==> src/rtl/fibre_delay_seq_if.sv <==
// fibre_delay_seq_if
//   Groups the frame-control and converter-handshake signals of the fibre
//   delay sequencer into one bundle.
//   master : the frame requester / converter side. It drives frame_req,
//            core_o_en and core_wait, and observes everything else.
//   slave  : the sequencer itself.
//   Signals:
//     frame_req  - frame start request, one-cycle pulse
//     core_o_en  - converter output-word valid
//     core_wait  - converter input stall (only counted)
//     core_start - converter start pulse
//     rd_base    - read bank base address
//     wr_base    - write bank base address
//     busy       - sequencer not idle
//     frame_done - end-of-frame pulse
//     req_drop   - a request was discarded
//     word_cnt   - output words counted in the current frame
//     stall_cnt  - saturating count of core_wait cycles in the current frame
interface fibre_delay_seq_if #(
  parameter int R_ADDR_WIDTH = 14,
  parameter int W_ADDR_WIDTH = 14
);
  logic                    frame_req;
  logic                    core_o_en;
  logic                    core_wait;
  logic                    core_start;
  logic [R_ADDR_WIDTH-1:0] rd_base;
  logic [W_ADDR_WIDTH-1:0] wr_base;
  logic                    busy;
  logic                    frame_done;
  logic                    req_drop;
  logic [15:0]             word_cnt;
  logic [15:0]             stall_cnt;

  modport master (
    output frame_req, core_o_en, core_wait,
    input  core_start, rd_base, wr_base, busy, frame_done, req_drop,
           word_cnt, stall_cnt
  );

  modport slave (
    input  frame_req, core_o_en, core_wait,
    output core_start, rd_base, wr_base, busy, frame_done, req_drop,
           word_cnt, stall_cnt
  );
endinterface

==> src/rtl/fibre_delay_seq.sv <==
// fibre_delay_seq
//   Frame sequencer for a double-buffered fibre delay converter. It starts the
//   converter, counts FRAME_LEN output words, waits for the RAM read pipeline
//   to drain (FLUSH), pulses frame_done and then swaps the read/write banks.
//   A single request that arrives while a frame is running is held pending;
//   any further request in that frame is dropped and flagged.
//   Ports:
//     clk  - single clock, everything on posedge
//     rst  - synchronous, active-high reset
//     bus  - fibre_delay_seq_if.slave (see the interface for signal meanings)
module fibre_delay_seq #(
  parameter int FRAME_LEN    = 1024,
  parameter int RAM_LATENCY  = 5,
  parameter int BANK_DEPTH   = 4096,
  parameter int R_ADDR_WIDTH = 14,
  parameter int W_ADDR_WIDTH = 14
) (
  input  logic               clk,
  input  logic               rst,
  fibre_delay_seq_if.slave   bus
);

  typedef enum logic [2:0] {
    IDLE  = 3'd0,
    START = 3'd1,
    RUN   = 3'd2,
    FLUSH = 3'd3,
    DONE  = 3'd4
  } state_t;

  localparam int          FLUSH_W   = $clog2(RAM_LATENCY + 2);
  localparam logic [15:0] LAST_WORD = 16'(FRAME_LEN - 1);

  state_t             state;
  logic               pending;
  logic               rd_bank;
  logic [FLUSH_W-1:0] flush_cnt;
  logic [15:0]        word_cnt;
  logic [15:0]        stall_cnt;
  logic               core_start;
  logic               busy;
  logic               frame_done;
  logic               req_drop;

  // NOTE: every register here is written with <= so all branches see the
  // pre-edge values; blocking = in a clocked block creates order-dependent
  // behaviour that simulation and synthesis can disagree on.
  always_ff @(posedge clk) begin
    if (rst) begin
      state      <= IDLE;
      pending    <= 1'b0;
      rd_bank    <= 1'b0;
      flush_cnt  <= '0;
      word_cnt   <= '0;
      stall_cnt  <= '0;
      core_start <= 1'b0;
      busy       <= 1'b0;
      frame_done <= 1'b0;
      req_drop   <= 1'b0;
    end else begin
      // Pulse outputs default low; the state branches raise them for one cycle.
      core_start <= 1'b0;
      frame_done <= 1'b0;
      req_drop   <= 1'b0;

      // A request seen while busy (DONE included) is queued once, then dropped.
      if (busy && bus.frame_req) begin
        if (pending) req_drop <= 1'b1;
        else         pending  <= 1'b1;
      end

      case (state)
        IDLE: begin
          if (bus.frame_req || pending) begin
            state      <= START;
            core_start <= 1'b1;
            busy       <= 1'b1;
            pending    <= 1'b0;
            word_cnt   <= '0;
            stall_cnt  <= '0;
          end
        end
        START: state <= RUN;
        RUN: begin
          if (bus.core_o_en) begin
            word_cnt <= word_cnt + 16'd1;
            if (word_cnt == LAST_WORD) begin
              state     <= FLUSH;
              flush_cnt <= FLUSH_W'(RAM_LATENCY);
            end
          end
        end
        FLUSH: begin
          // Loaded with RAM_LATENCY, so FLUSH spans RAM_LATENCY+1 cycles.
          if (flush_cnt == '0) begin
            state      <= DONE;
            frame_done <= 1'b1;
          end else begin
            flush_cnt <= flush_cnt - FLUSH_W'(1);
          end
        end
        DONE: begin
          state   <= IDLE;
          busy    <= 1'b0;
          rd_bank <= ~rd_bank;
        end
        default: begin
          state <= IDLE;
          busy  <= 1'b0;
        end
      endcase

      if ((state == RUN || state == FLUSH) && bus.core_wait &&
          stall_cnt != 16'hFFFF)
        stall_cnt <= stall_cnt + 16'd1;
    end
  end

  assign bus.core_start = core_start;
  assign bus.busy       = busy;
  assign bus.frame_done = frame_done;
  assign bus.req_drop   = req_drop;
  assign bus.word_cnt   = word_cnt;
  assign bus.stall_cnt  = stall_cnt;
  assign bus.rd_base    = rd_bank ? R_ADDR_WIDTH'(BANK_DEPTH) : '0;
  assign bus.wr_base    = rd_bank ? '0 : W_ADDR_WIDTH'(BANK_DEPTH);

endmodule

==> src/flat_wrapper.sv <==
// flat-port wrapper written by rule: the top's interface ports become plain ports
module fibre_delay_seq_flat 
#(
  parameter int FRAME_LEN    = 1024,
  parameter int RAM_LATENCY  = 5,
  parameter int BANK_DEPTH   = 4096,
  parameter int R_ADDR_WIDTH = 14,
  parameter int W_ADDR_WIDTH = 14
)
  (clk, rst, bus_frame_req, bus_core_o_en, bus_core_wait, bus_core_start, bus_rd_base, bus_wr_base, bus_busy, bus_frame_done, bus_req_drop, bus_word_cnt, bus_stall_cnt);
  fibre_delay_seq_if #(.R_ADDR_WIDTH(R_ADDR_WIDTH), .W_ADDR_WIDTH(W_ADDR_WIDTH)) bus_i ();
  input  logic clk;
  input  logic rst;
  input wire logic [$bits(bus_i.frame_req)-1:0] bus_frame_req;
  input wire logic [$bits(bus_i.core_o_en)-1:0] bus_core_o_en;
  input wire logic [$bits(bus_i.core_wait)-1:0] bus_core_wait;
  output wire logic [$bits(bus_i.core_start)-1:0] bus_core_start;
  output wire logic [$bits(bus_i.rd_base)-1:0] bus_rd_base;
  output wire logic [$bits(bus_i.wr_base)-1:0] bus_wr_base;
  output wire logic [$bits(bus_i.busy)-1:0] bus_busy;
  output wire logic [$bits(bus_i.frame_done)-1:0] bus_frame_done;
  output wire logic [$bits(bus_i.req_drop)-1:0] bus_req_drop;
  output wire logic [$bits(bus_i.word_cnt)-1:0] bus_word_cnt;
  output wire logic [$bits(bus_i.stall_cnt)-1:0] bus_stall_cnt;
  assign bus_i.frame_req = bus_frame_req;
  assign bus_i.core_o_en = bus_core_o_en;
  assign bus_i.core_wait = bus_core_wait;
  assign bus_core_start = bus_i.core_start;
  assign bus_rd_base = bus_i.rd_base;
  assign bus_wr_base = bus_i.wr_base;
  assign bus_busy = bus_i.busy;
  assign bus_frame_done = bus_i.frame_done;
  assign bus_req_drop = bus_i.req_drop;
  assign bus_word_cnt = bus_i.word_cnt;
  assign bus_stall_cnt = bus_i.stall_cnt;
  fibre_delay_seq #(.FRAME_LEN(FRAME_LEN), .RAM_LATENCY(RAM_LATENCY), .BANK_DEPTH(BANK_DEPTH), .R_ADDR_WIDTH(R_ADDR_WIDTH), .W_ADDR_WIDTH(W_ADDR_WIDTH)) u_core (.clk(clk), .rst(rst), .bus(bus_i));
endmodule
==> config.mk <==
export PLATFORM = asap7
export DESIGN_NAME = fibre_delay_seq_flat
export DESIGN_NICKNAME = d
export VERILOG_FILES = /design/src/rtl/fibre_delay_seq_if.sv /design/src/rtl/fibre_delay_seq.sv /design/src/flat_wrapper.sv
export SDC_FILE = /design/constraint.sdc
export NUM_CORES = 1
export LEC_CHECK = 0
export ABC_AREA = 1
export ABC_CLOCK_PERIOD_IN_PS = 673
export BUFFER_PORTS_ARGS = -buffer_cell BUFx2_ASAP7_75t_R
export CORE_MARGIN = 1
export CORE_UTILIZATION = 40
export CORNER = WC
export CTS_CLUSTER_DIAMETER = 15
export DETAILED_ROUTE_END_ITERATION = 8
export MAX_ROUTING_LAYER = M5
export SLEW_MARGIN = 20
export SYNTH_ARGS = -nofsm -noshare
export SYNTH_HDL_FRONTEND = slang
export SYNTH_SLANG_ARGS = --single-unit
==> constraint.sdc <==
# times in ps, capacitances in fF
create_clock -name clk -period 673 [get_ports clk]
set_input_delay 134.6 -clock clk [delete_from_list [all_inputs] [get_ports clk]]
set_output_delay 134.6 -clock clk [all_outputs]
set_load 2 [all_outputs]
==> asap7_excerpts/config.mk <==
# From asap7/config.mk (excerpt)
# The design's config.mk overrides what is set with ?=.
export DONT_USE_CELLS          = *x1p*_ASAP7* *xp*_ASAP7*
export DONT_USE_CELLS          += SDF* ICG*
export MIN_ROUTING_LAYER       ?= M2
export MIN_CLK_ROUTING_LAYER   ?= M4
export MAX_ROUTING_LAYER       ?= M7
==> asap7_excerpts/tech.lef <==
# From asap7/lef/asap7_tech_1x_201209.lef (excerpt)
LAYER M2
  TYPE ROUTING ;
  DIRECTION HORIZONTAL ;
  WIDTH 0.018 ;
  PITCH 0.045 0.036 ;
END M2
LAYER M3
  TYPE ROUTING ;
  DIRECTION VERTICAL ;
  PITCH 0.036 ;
  WIDTH 0.018 ;
END M3
LAYER M4
  TYPE ROUTING ;
  DIRECTION HORIZONTAL ;
  PITCH 0.048 ;
  WIDTH 0.024 ;
END M4
LAYER M5
  TYPE ROUTING ;
  DIRECTION VERTICAL ;
  PITCH 0.048 ;
  WIDTH 0.024 ;
END M5
LAYER M6
  TYPE ROUTING ;
  DIRECTION HORIZONTAL ;
  PITCH 0.064 ;
  WIDTH 0.032 ;
END M6
LAYER M7
  TYPE ROUTING ;
  DIRECTION VERTICAL ;
  PITCH 0.064 ;
  WIDTH 0.032 ;
  TYPE ROUTING ;
  DIRECTION VERTICAL ;
END M7
# From asap7/lef/asap7sc7p5t_28_R_1x_220121a.lef (excerpt)
SITE asap7sc7p5t
  CLASS CORE ;
  SIZE 0.054 BY 0.270 ;
END asap7sc7p5t
==> asap7_excerpts/setRC.tcl <==
# From asap7/setRC.tcl (excerpt)
# Resistance in kohm and capacitance in fF, per um of wire. Final timing uses extracted values instead.
set_layer_rc -layer M2 -resistance 4.62311E-02 -capacitance 1.84542E-01
set_layer_rc -layer M3 -resistance 3.63251E-02 -capacitance 1.53955E-01
set_layer_rc -layer M4 -resistance 2.03083E-02 -capacitance 1.89434E-01
set_layer_rc -layer M5 -resistance 1.93005E-02 -capacitance 1.71593E-01
set_layer_rc -layer M6 -resistance 1.18619E-02 -capacitance 1.76146E-01
set_layer_rc -layer M7 -resistance 1.25311E-02 -capacitance 1.47030E-01
set_wire_rc -signal -resistance 3.23151E-02 -capacitance 1.73323E-01
set_wire_rc -clock -resistance 5.13971E-02 -capacitance 1.44549E-01
==> asap7_excerpts/cells.lib <==
/* Excerpt of the cell library that the flow read, with its values unchanged. It holds, for a
   selection of cell families, the type with the most instances after synthesis (run 1). Some cells
   of the worst setup path after synthesis (run 1) are included. Delay tables are given for some
   arcs of that path. All files have the units and conditions of the first. Everything else is left
   out. */
/* asap7/lib/NLDM/asap7sc7p5t_INVBUF_RVT_SS_nldm_220122.lib.gz */
library (asap7sc7p5t_INVBUF_RVT_SS_nldm_211120) {
  delay_model : table_lookup;
  capacitive_load_unit (1,ff);
  leakage_power_unit : "1pW";
  time_unit : "1ps";
  voltage_unit : "1V";
  nom_temperature : 100;
  nom_voltage : 0.63;
  operating_conditions (PVT_0P63V_100C) {
    process : 1;
    temperature : 100;
    voltage : 0.63;
  }
  lu_table_template (delay_template_7x7_x1) {
    variable_1 : input_net_transition;
    variable_2 : total_output_net_capacitance;
  }
  cell (BUFx2_ASAP7_75t_R) {
    area : 0.0729;
    leakage_power () {
      value : 1885.9;
    }
    pin (Y) {
      direction : output;
      function : "A";
    }
    pin (A) {
      direction : input;
      capacitance : 0.5065;
    }
  }
  cell (INVx1_ASAP7_75t_R) {
    area : 0.04374;
    leakage_power () {
      value : 707.158;
    }
    pin (Y) {
      direction : output;
      function : "!A";
    }
    pin (A) {
      direction : input;
      capacitance : 0.578766;
    }
  }
  cell (INVx3_ASAP7_75t_R) {
    area : 0.0729;
    pin (Y) {
      direction : output;
      function : "!A";
      timing () {
        related_pin : "A";
        timing_sense : negative_unate;
        timing_type : combinational;
        cell_rise (delay_template_7x7_x1) {
          index_1 ("5, 10, 20, 40, 80, 160, 320");
          index_2 ("1.44, 2.88, 5.76, 11.52, 23.04, 46.08, 92.16");
          values ( \
            "7.89883, 11.0951, 17.2875, 29.6614, 54.2702, 103.538, 201.881", \
            "9.6285, 12.7958, 19.0848, 31.4124, 56.0521, 105.197, 203.59", \
            "12.6526, 16.4988, 22.6516, 35.0887, 59.7013, 108.839, 207.188", \
            "16.6741, 22.0196, 30.0672, 42.6919, 67.225, 116.441, 214.339", \
            "21.7425, 29.1648, 40.5314, 56.9898, 82.3563, 130.745, 229.26", \
            "28.1855, 38.4913, 54.226, 77.2966, 110.864, 160.448, 259.1", \
            "36.462, 50.1739, 71.7124, 103.946, 150.707, 218.588, 320.473" \
          );
        }
      }
    }
    pin (A) {
      direction : input;
      capacitance : 1.64217;
    }
  }
}
/* asap7/lib/NLDM/asap7sc7p5t_SEQ_RVT_SS_nldm_220123.lib */
library (asap7sc7p5t_SEQ_RVT_SS_nldm_220123) {
  cell (DFFHQNx1_ASAP7_75t_R) {
    area : 0.2916;
    leakage_power () {
      value : 3148.24;
    }
    pin (QN) {
      direction : output;
      function : "IQN";
    }
    pin (CLK) {
      direction : input;
      capacitance : 0.446638;
    }
    pin (D) {
      direction : input;
      capacitance : 0.524726;
    }
    ff (IQN,IQNN) {
      clocked_on : "CLK";
      next_state : "!D";
    }
  }
}
/* asap7/lib/NLDM/asap7sc7p5t_SIMPLE_RVT_SS_nldm_211120.lib.gz */
library (asap7sc7p5t_SIMPLE_RVT_SS_nldm_211120) {
  lu_table_template (delay_template_7x7_x1) {
    variable_1 : input_net_transition;
    variable_2 : total_output_net_capacitance;
  }
  cell (NAND2x1_ASAP7_75t_R) {
    area : 0.08748;
    leakage_power () {
      value : 1019.9;
    }
    pin (Y) {
      direction : output;
      function : "(!A) + (!B)";
    }
    pin (A) {
      direction : input;
      capacitance : 0.924899;
    }
    pin (B) {
      direction : input;
      capacitance : 0.924444;
    }
  }
  cell (NAND2x2_ASAP7_75t_R) {
    area : 0.1458;
    pin (Y) {
      direction : output;
      function : "(!A) + (!B)";
      timing () {
        related_pin : "B";
        timing_sense : negative_unate;
        timing_type : combinational;
        cell_fall (delay_template_7x7_x1) {
          index_1 ("5, 10, 20, 40, 80, 160, 320");
          index_2 ("1.44, 2.88, 5.76, 11.52, 23.04, 46.08, 92.16");
          values ( \
            "9.21725, 12.5291, 18.8597, 31.5327, 56.8302, 107.383, 208.435", \
            "10.9259, 14.2181, 20.6181, 33.2933, 58.5774, 109.14, 210.276", \
            "13.8464, 17.4987, 23.9014, 36.5206, 61.8647, 112.314, 213.24", \
            "17.7914, 22.8616, 30.7435, 43.6297, 68.6859, 118.899, 220.046", \
            "22.7876, 29.7979, 40.5806, 56.8389, 82.6323, 133.082, 233.875", \
            "28.6457, 38.2814, 53.3869, 76.0284, 109.18, 160.204, 261.808", \
            "35.0724, 48.1338, 69.0959, 100.11, 145.149, 214.26, 319.426" \
          );
        }
      }
    }
    pin (A) {
      direction : input;
      capacitance : 1.79122;
    }
    pin (B) {
      direction : input;
      capacitance : 1.91095;
    }
  }
  cell (NOR2x1_ASAP7_75t_R) {
    area : 0.08748;
    leakage_power () {
      value : 1352.53;
    }
    pin (Y) {
      direction : output;
      function : "(!A * !B)";
      timing () {
        related_pin : "A";
        timing_sense : negative_unate;
        timing_type : combinational;
        cell_rise (delay_template_7x7_x1) {
          index_1 ("5, 10, 20, 40, 80, 160, 320");
          index_2 ("0.72, 1.44, 2.88, 5.76, 11.52, 23.04, 46.08");
          values ( \
            "13.9447, 18.5948, 27.7935, 46.1048, 82.6606, 155.765, 301.882", \
            "15.5768, 20.2614, 29.4979, 47.8339, 84.4189, 157.523, 303.64", \
            "18.4022, 23.1218, 32.4145, 50.7577, 87.365, 160.451, 306.575", \
            "22.2957, 27.9085, 37.6717, 56.067, 92.5607, 165.852, 312.005", \
            "26.8562, 33.9783, 45.6601, 66.0198, 102.768, 176.001, 321.897", \
            "31.4828, 40.9986, 56.349, 81.5461, 122.905, 196.282, 341.894", \
            "34.6355, 47.5962, 68.7047, 101.421, 152.659, 235.855, 382.04" \
          );
        }
      }
    }
    pin (A) {
      direction : input;
      capacitance : 0.940205;
    }
    pin (B) {
      direction : input;
      capacitance : 0.955654;
    }
  }
}
* Use of the excerpt's cells after synthesis (run 1)
** Instances and area
- NAND2x1 :: number 68, area of all instances 5.949 um2
- INVx1 :: number 53, area of all instances 2.318 um2
- NOR2x1 :: number 49, area of all instances 4.287 um2
- DFFHQNx1 :: number 44, area of all instances 12.830 um2
- BUFx2 :: number 31, area of all instances 2.260 um2
- NAND2x2 :: number 5, area of all instances 0.729 um2
- INVx3 :: number 1, area of all instances 0.073 um2
- other types (22) :: number 122, area of all instances 14.113 um2
- total :: number 373, area of all instances 42.559 um2

* Cell delays on the worst setup path before layout (run 1)
No wires, ideal clock.
** Start of the path
- Path type :: input -> register
- Input arrival :: 134.6 ps
** Arcs
- NOR2x1 :: arc A to Y, edges fall to rise, input slew 0.0 ps, fanout 3, load 2.87 fF, cell delay 26.0 ps
- INVx1 :: arc A to Y, edges rise to fall, input slew 48.7 ps, fanout 2, load 2.67 fF, cell delay 33.2 ps
- NAND2x2 :: arc A to Y, edges fall to rise, input slew 36.9 ps, fanout 4, load 5.29 fF, cell delay 39.3 ps
- NAND2x2 :: arc B to Y, edges rise to fall, input slew 51.3 ps, fanout 8, load 9.05 fF, cell delay 41.4 ps
- INVx3 :: arc A to Y, edges fall to rise, input slew 53.3 ps, fanout 7, load 4.82 fF, cell delay 30.6 ps
- AND2x2 :: arc A to Y, edges rise to rise, input slew 36.7 ps, fanout 1, load 0.53 fF, cell delay 32.9 ps
- OA21x2 :: arc B to Y, edges rise to rise, input slew 14.6 ps, fanout 1, load 0.52 fF, cell delay 30.2 ps
** At the end point
- Data arrival time :: 368.3 ps
- Required time :: 644.6 ps
- Path slack :: 276.4 ps

==> out/qor.yml, run 1 <==
cts:
  ctsResizeCount: 0
  worstSkewPairLatency_ps: 83
  clockBufferDepth: 2
  post-cts-setup-buffers: 0
  cts_htree_levels: 2
  numClockSinks: 44
  numCtsBuffers: 5
  root_buffer: "BUFx2"
  path_clk_slew_ps: 61
  cts_tree: "built"
  hold_buffers: 0
die:
  die_area_um2: 151.6
  num_io_pins: 69
  die_w_um: 12.31
  rows: 37
  coreArea_um2: 102.5
  start_util_pct: 41.52
  die_y_um: 12.31
drt:
  route.vias.total: 2765
  drtIter0Drc: 56
  viasPerCell: 5.654
  drt-total-wl_um: 738
  drc: 0
  routedWlPerCell_um: 1.509
  dr.pass1.iters: 4
  ant_nets: 0
timing:
  fin_hold_ws_ps: 74.49
  relSlewSlack_pct: 46.51
  fin_crit_ps: 477.0
  setup_viol: 0
  rsz0062_at_grt: "no"
  slew_viol_final: 0
  worst_pin_slew_ps: 171.2
  timing.final.ws_setup_ps: 196.0
  clock_skew_ps: 7.571
  tns_ps: 0
  fmax_mhz: 2097
  hold_viol_final: 0
  period_share_pct: 70.87
pwr:
  vdd_drop_max_mv: 0.9075
  power_density_nw_per_um2: 3443
  p_leak_uw: 0.5305
  finalPower_uw: 161.2
synth:
  ys_async_sr_fraction_pct: 0
  syn_inst: 373
  ys_types: 29
  synth_area_um2: 42.56
  synth_area_leader_cell: "DFFHQNx1"
  ys_seq_area_share_pct: 30.15
  synthTopCellsByArea: "DFFHQNx1 (30%), NAND2x1 (14%), NOR2x1 (10%)"
  synth-main-ff-cell: "DFFHQNx1"
  synth_warnings: 1
  netlist.area_leader.share_pct: 30.15
  ys_ff_latch: 44
  synth_area_per_cell_um2: 0.1141
worst_setup_path:
  endpoint_kind: "flop"
  crit_type: "flop to flop"
  start_kind: "flop"
  required_ps: 733
  slowest_delay_ps: 138
  crit_arrival_ps: 537
  crit_path_cell_trace: "NAND3x2, NOR2x2, AOI21x1, BUFx2, NAND2x1, AOI21x1"
  cp_slowest_cell: "DFFHQNx1"
  crit_top_cell: "AOI21x1"
  crit_fanout: 9
placed_design:
  post-place-ws_ps: 186.7
  dp_hpwl_um: 594.1
  port_buffers: 42
  placedCellCount: 481
  routabilityCongestion: 0.5690
final_layout:
  final_net_count: 419
  final_cells: 489
  drive_gt1_share_pct: 21.69
  diodes: 0
  area_growth_pct: 10.00
  final_common_cell: "NAND2x1"
  fillers: 572
  final_cell_mix: "NAND2x1 (68), INVx1 (53), BUFx2 (52)"
run:
  maxCapViolations: 0
grt:
  grt_pass1_wl_um: 1210
  first_global_vias: 2718
  grt.overflow.total: 0
  track_usage_pct: 8.022
  grt_max_degree: 21
min_path:
  hold_path_class: "input pin to flop"
run_status:
  status: "complete, no violations"
==> routing by layer <==
metal	global-route usage (%)	wire, um	vias to the layer above
M7	-	0	-
M6	-	0	0
M5	2.269	37	0
M4	2.248	55	44
M3	11.49	329	118
M2	14.25	315	1424
M1	-	-	1179
==> area by class of cell <==
| class | instances | area [um2] | share of cell area [%] |
|---|---|---|---|
| Tap cell | 74 | 2.158 | 4.609 |
| Clock buffer | 8 | 0.6269 | 1.339 |
| Multi-Input combinational cell | 232 | 24.04 | 51.35 |
| Timing Repair Buffer | 45 | 3.281 | 7.007 |
| Tie cell | 26 | 1.137 | 2.429 |
| Inverter | 60 | 2.741 | 5.855 |
| Sequential cell | 44 | 12.83 | 27.41 |
==> path summary, 6_finish.rpt <==
| kind | slack [ps] | cells after the start | start | to |
|---|---|---|---|---|
| worst min register to register | 87 | 1 | u_core.flush_cnt[2] | u_core.flush_cnt[2] |
| worst max register to register | 196 | 6 | u_core.state[2] | u_core.bus.stall_cnt[13] |
| worst max-delay path | 196 | 6 | u_core.state[2] | u_core.bus.stall_cnt[13] |
| worst min-delay path | 74 | 2 | bus_frame_req | u_core.bus.req_drop |
==> metrics by stage <==
step           utilization (%)  cell area, um2
2_1_floorplan                -           43.65
3_3_place_gp             45.06           46.19
3_5_place_dp             45.06           46.19
4_1_cts                  45.68           46.82
5_1_grt                  45.68           46.82
6_report                 45.68           46.82
==> where the power goes <==
group,switching (uW),leakage [uW],internal [uW]
Clock,19.3,0.00849,10.3
Combinational,38.6,0.410,17.5
Sequential,5.65,0.112,69.3
==> synthesized netlist by cell type, drive strengths merged (8+ instances only) <==
cell	number
AND2	10
AND3	12
AO21	10
AOI21	24
BUF	36
DFFHQN	44
INV	60
NAND2	73
NAND3	8
NOR2	52
NOR3	9
OAI21	10
==> cell families (layout without fill, tap and decap cells) <==
| kind of cell | after synthesis | count (layout) | synth area share [%] |
|---|---|---|---|
| xor gates and xnor gates | 3 | 3 | 1.131 |
| other | 1 | 26 | 0.1028 |
| buffers and inverters | 96 | 113 | 13.26 |
| DFF | 44 | 44 | 30.15 |
| and+or+nand+nor | 173 | 173 | 39.98 |
| AOI/OAI and AO/OA | 56 | 56 | 15.38 |
==> state kept, by name (all words and copies together) (netlist names) <==
signal / flops
u_core.bus.core_start: 1
u_core.flush_cnt: 3
u_core.bus.busy: 1
u_core.bus.word_cnt: 16
u_core.bus.req_drop: 1
u_core.state: 3
u_core.rd_bank: 1
u_core.bus.stall_cnt: 16
u_core.pending: 1
u_core.bus.frame_done: 1
==> worst max-delay path, delay by kind of cell (launching register included) <==
| family | cells | cell delay (ps) |
|---|---|---|
| buf+inv | 1 | 84 |
| compound gates | 2 | 104 |
| simple gates | 3 | 126 |
| flops | 1 | 138 |
Power figures use the tool's default switching activity.
==> run 2: changes to the inputs <==
--- a/config.mk
+++ b/config.mk
@@ -6,7 +6,7 @@
 export NUM_CORES = 1
 export LEC_CHECK = 0
 export ABC_AREA = 1
-export ABC_CLOCK_PERIOD_IN_PS = 673
+export ABC_CLOCK_PERIOD_IN_PS = 440
 export BUFFER_PORTS_ARGS = -buffer_cell BUFx2_ASAP7_75t_R
 export CORE_MARGIN = 1
 export CORE_UTILIZATION = 40
==> constraint.sdc (replaced) <==
# times in ps, capacitances in fF
create_clock -name clk -period 440 [get_ports clk]
set_input_delay 88 -clock clk [delete_from_list [all_inputs] [get_ports clk]]
set_output_delay 88 -clock clk [all_outputs]
set_load 2 [all_outputs]
==> run 2 against run 1 <==
  * Clock power rose by 120%
  * Global-route usage rose by 0.088 points
  * Largest power group unchanged
  * Core utilization rose by 0.94 points
  * Critical path type unchanged
==> out/qor.yml, run 2 (same netlist as run 1, synthesis figures left out) <==
run_status:
  status: "complete, no violations"  # unchanged
worst_setup_path:
  endpoint_kind: "flop"  # unchanged
  crit_fanout: 6  # was 9
  path_delay_family: "simple AND/OR/NAND/NOR gates"  # was flip-flops
  crit_type: "flop to flop"  # unchanged
  crit_path_cell_trace: "NOR2x1, NAND2x1, NOR2x1, INVx2, NAND2x1, NAND2x2, OAI21x1, NOR2x1"  # was NAND3x2, NOR2x2, AOI21x1, BUFx2, NAND2x1, AOI21x1
  path_buf_inv: 1  # unchanged
  slowest_delay_ps: 139  # was 138 ps
  required_ps: 510  # was 733 ps
  start_kind: "flop"  # unchanged
  crit_arrival_ps: 483  # was 537 ps
  cp_slowest_cell: "DFFHQNx1"  # unchanged
  crit_top_cell: "NOR2x1"  # was AOI21x1
timing:
  clock_skew_ps: 9.170  # was 7.571 ps
  hold_viol_final: 0  # unchanged
  relSlewSlack_pct: 49.90  # was 46.51%
  slew_viol_final: 0  # unchanged
  fin_crit_ps: 413.7  # was 477.0 ps
  fmax_mhz: 2417  # was 2097 MHz
  worst_pin_slew_ps: 160.3  # was 171.2 ps
  rsz0062_at_grt: "no"  # unchanged
  setup_viol: 0  # unchanged
  tns_ps: 0  # unchanged
  period_share_pct: 94.02  # was 70.87%
pwr:
  p_leak_uw: 0.5526  # was 0.5305 uW
  vdd_drop_max_mv: 1.551  # was 0.9075 mV
  power_density_nw_per_um2: 5667  # was 3443 nW/um2
  finalPower_uw: 270.7  # was 161.2 uW
placed_design:
  port_buffers: 42  # unchanged
  postPlaceCellArea_um2: 46.61  # was 46.19 um2
  routabilityCongestion: 0.5711  # was 0.5690
  dp_hpwl_um: 593  # was 594.1 um
  placedCellCount: 486  # was 481
final_layout:
  final_cell_mix: "NAND2x1 (68), BUFx2 (54), INVx1 (53)"  # was NAND2x1 (68), INVx1 (53), BUFx2 (52)
  final_net_count: 426  # was 419
  drive_gt1_share_pct: 22.80  # was 21.69%
  fin_area_um2: 47.78  # was 46.82 um2
  diodes: 0  # unchanged
  area_growth_pct: 12.26  # was 10.00%
  fillers: 597  # was 572
  final_common_cell: "NAND2x1"  # unchanged
  final_cells: 495  # was 489
  top_regs: "u_core.bus.stall_cnt (16), u_core.bus.word_cnt (16)"  # unchanged
die:
  die_w_um: 12.31  # unchanged
  start_util_pct: 41.52  # unchanged
  die_y_um: 12.31  # unchanged
  die_area_um2: 151.6  # unchanged
  num_io_pins: 69  # unchanged
  coreArea_um2: 102.5  # unchanged
  rows: 37  # unchanged
cts:
  path_clk_slew_ps: 63  # was 61 ps
  hold_buffers: 0  # unchanged
  root_buffer: "BUFx2"  # unchanged
  cts_htree_levels: 2  # unchanged
  numCtsBuffers: 5  # unchanged
  clockBufferDepth: 2  # unchanged
  worstSkewPairLatency_ps: 85  # was 83 ps
  numClockSinks: 44  # unchanged
  cts_tree: "built"  # unchanged
  ctsResizeCount: 0  # unchanged
drt:
  drc: 0  # unchanged
  ant_nets: 0  # unchanged
  route.vias.total: 2797  # was 2765
  dr.pass1.iters: 2  # was 4
  viasPerCell: 5.651  # was 5.654
  drtIter0Drc: 56  # unchanged
  routedWlPerCell_um: 1.519  # was 1.509 um
  drt-total-wl_um: 752  # was 738 um
min_path:
  hold_path_class: "input pin to flop"  # unchanged
run:
  maxCapViolations: 0  # unchanged
grt:
  grt_pass1_wl_um: 1233  # was 1210 um
  track_usage_pct: 8.110  # was 8.022%
  grt.overflow.total: 0  # unchanged
  first_global_vias: 2760  # was 2718
  grt_max_degree: 20  # was 21
-- run 2: area by class of cell --
class	count	area (um2)	area share, %
tap	74	2.158	4.516
tie	26	1.137	2.380
clock buffer	7	1.006	2.106
sequential	44	12.83	26.85
timing repair buffer	52	3.864	8.087
inverter	60	2.741	5.737
multi-input combinational	232	24.04	50.32
-- run 2: worst paths after layout --
path                            start                   to  slack [ps]  cells after the start
setup / recovery      u_core.state[1]  u_core.flush_cnt[1]          26                      8
hold / removal          bus_frame_req  u_core.bus.req_drop          28                      2
setup reg to reg      u_core.state[1]  u_core.flush_cnt[1]          26                      8
hold reg to reg   u_core.flush_cnt[2]  u_core.flush_cnt[2]          88                      1
-- run 2: worst register-to-register path: stages (launching register included) --
cell      delay [ps]
DFFHQNx1         139
NOR2x1            56
NAND2x1           47
NOR2x1            38
INVx2             28
NAND2x1           23
NAND2x2           30
OAI21x1           21
NOR2x1            19
-- run 2: through the flow --
step / hold slack (ps) / util, % / setup WS, ps
after floorplan: 84.25 / - / 45.65
after global placement: 87.45 / 45.48 / 30.60
after detailed placement: 87.92 / 45.48 / 24.72
after CTS: 24.23 / 46.46 / 14.62
after global routing: 18.35 / 46.61 / 6.769
final: 27.69 / 46.61 / 26.32
-- run 2: power by group --
part / switching, uW / internal, uW / total [uW]
Clock: 31.2 / 34.5 / 65.7
Combinational: 61.6 / 29.5 / 91.5
Sequential: 7.45 / 106 / 114
-- run 2: layer usage --
metal | GRT usage (%) | wire [um]
M2 | 14.64 | 329
M3 | 11.59 | 328
M4 | 1.957 | 52
M5 | 2.378 | 41
M6 | - | 0
M7 | - | 0
-- run 2: what timing repair did --
action / CTS / global route
setup buffers: 0 / 2
endpoints found under the setup margin: 0 / 3
endpoints found under the hold margin: 0 / 0
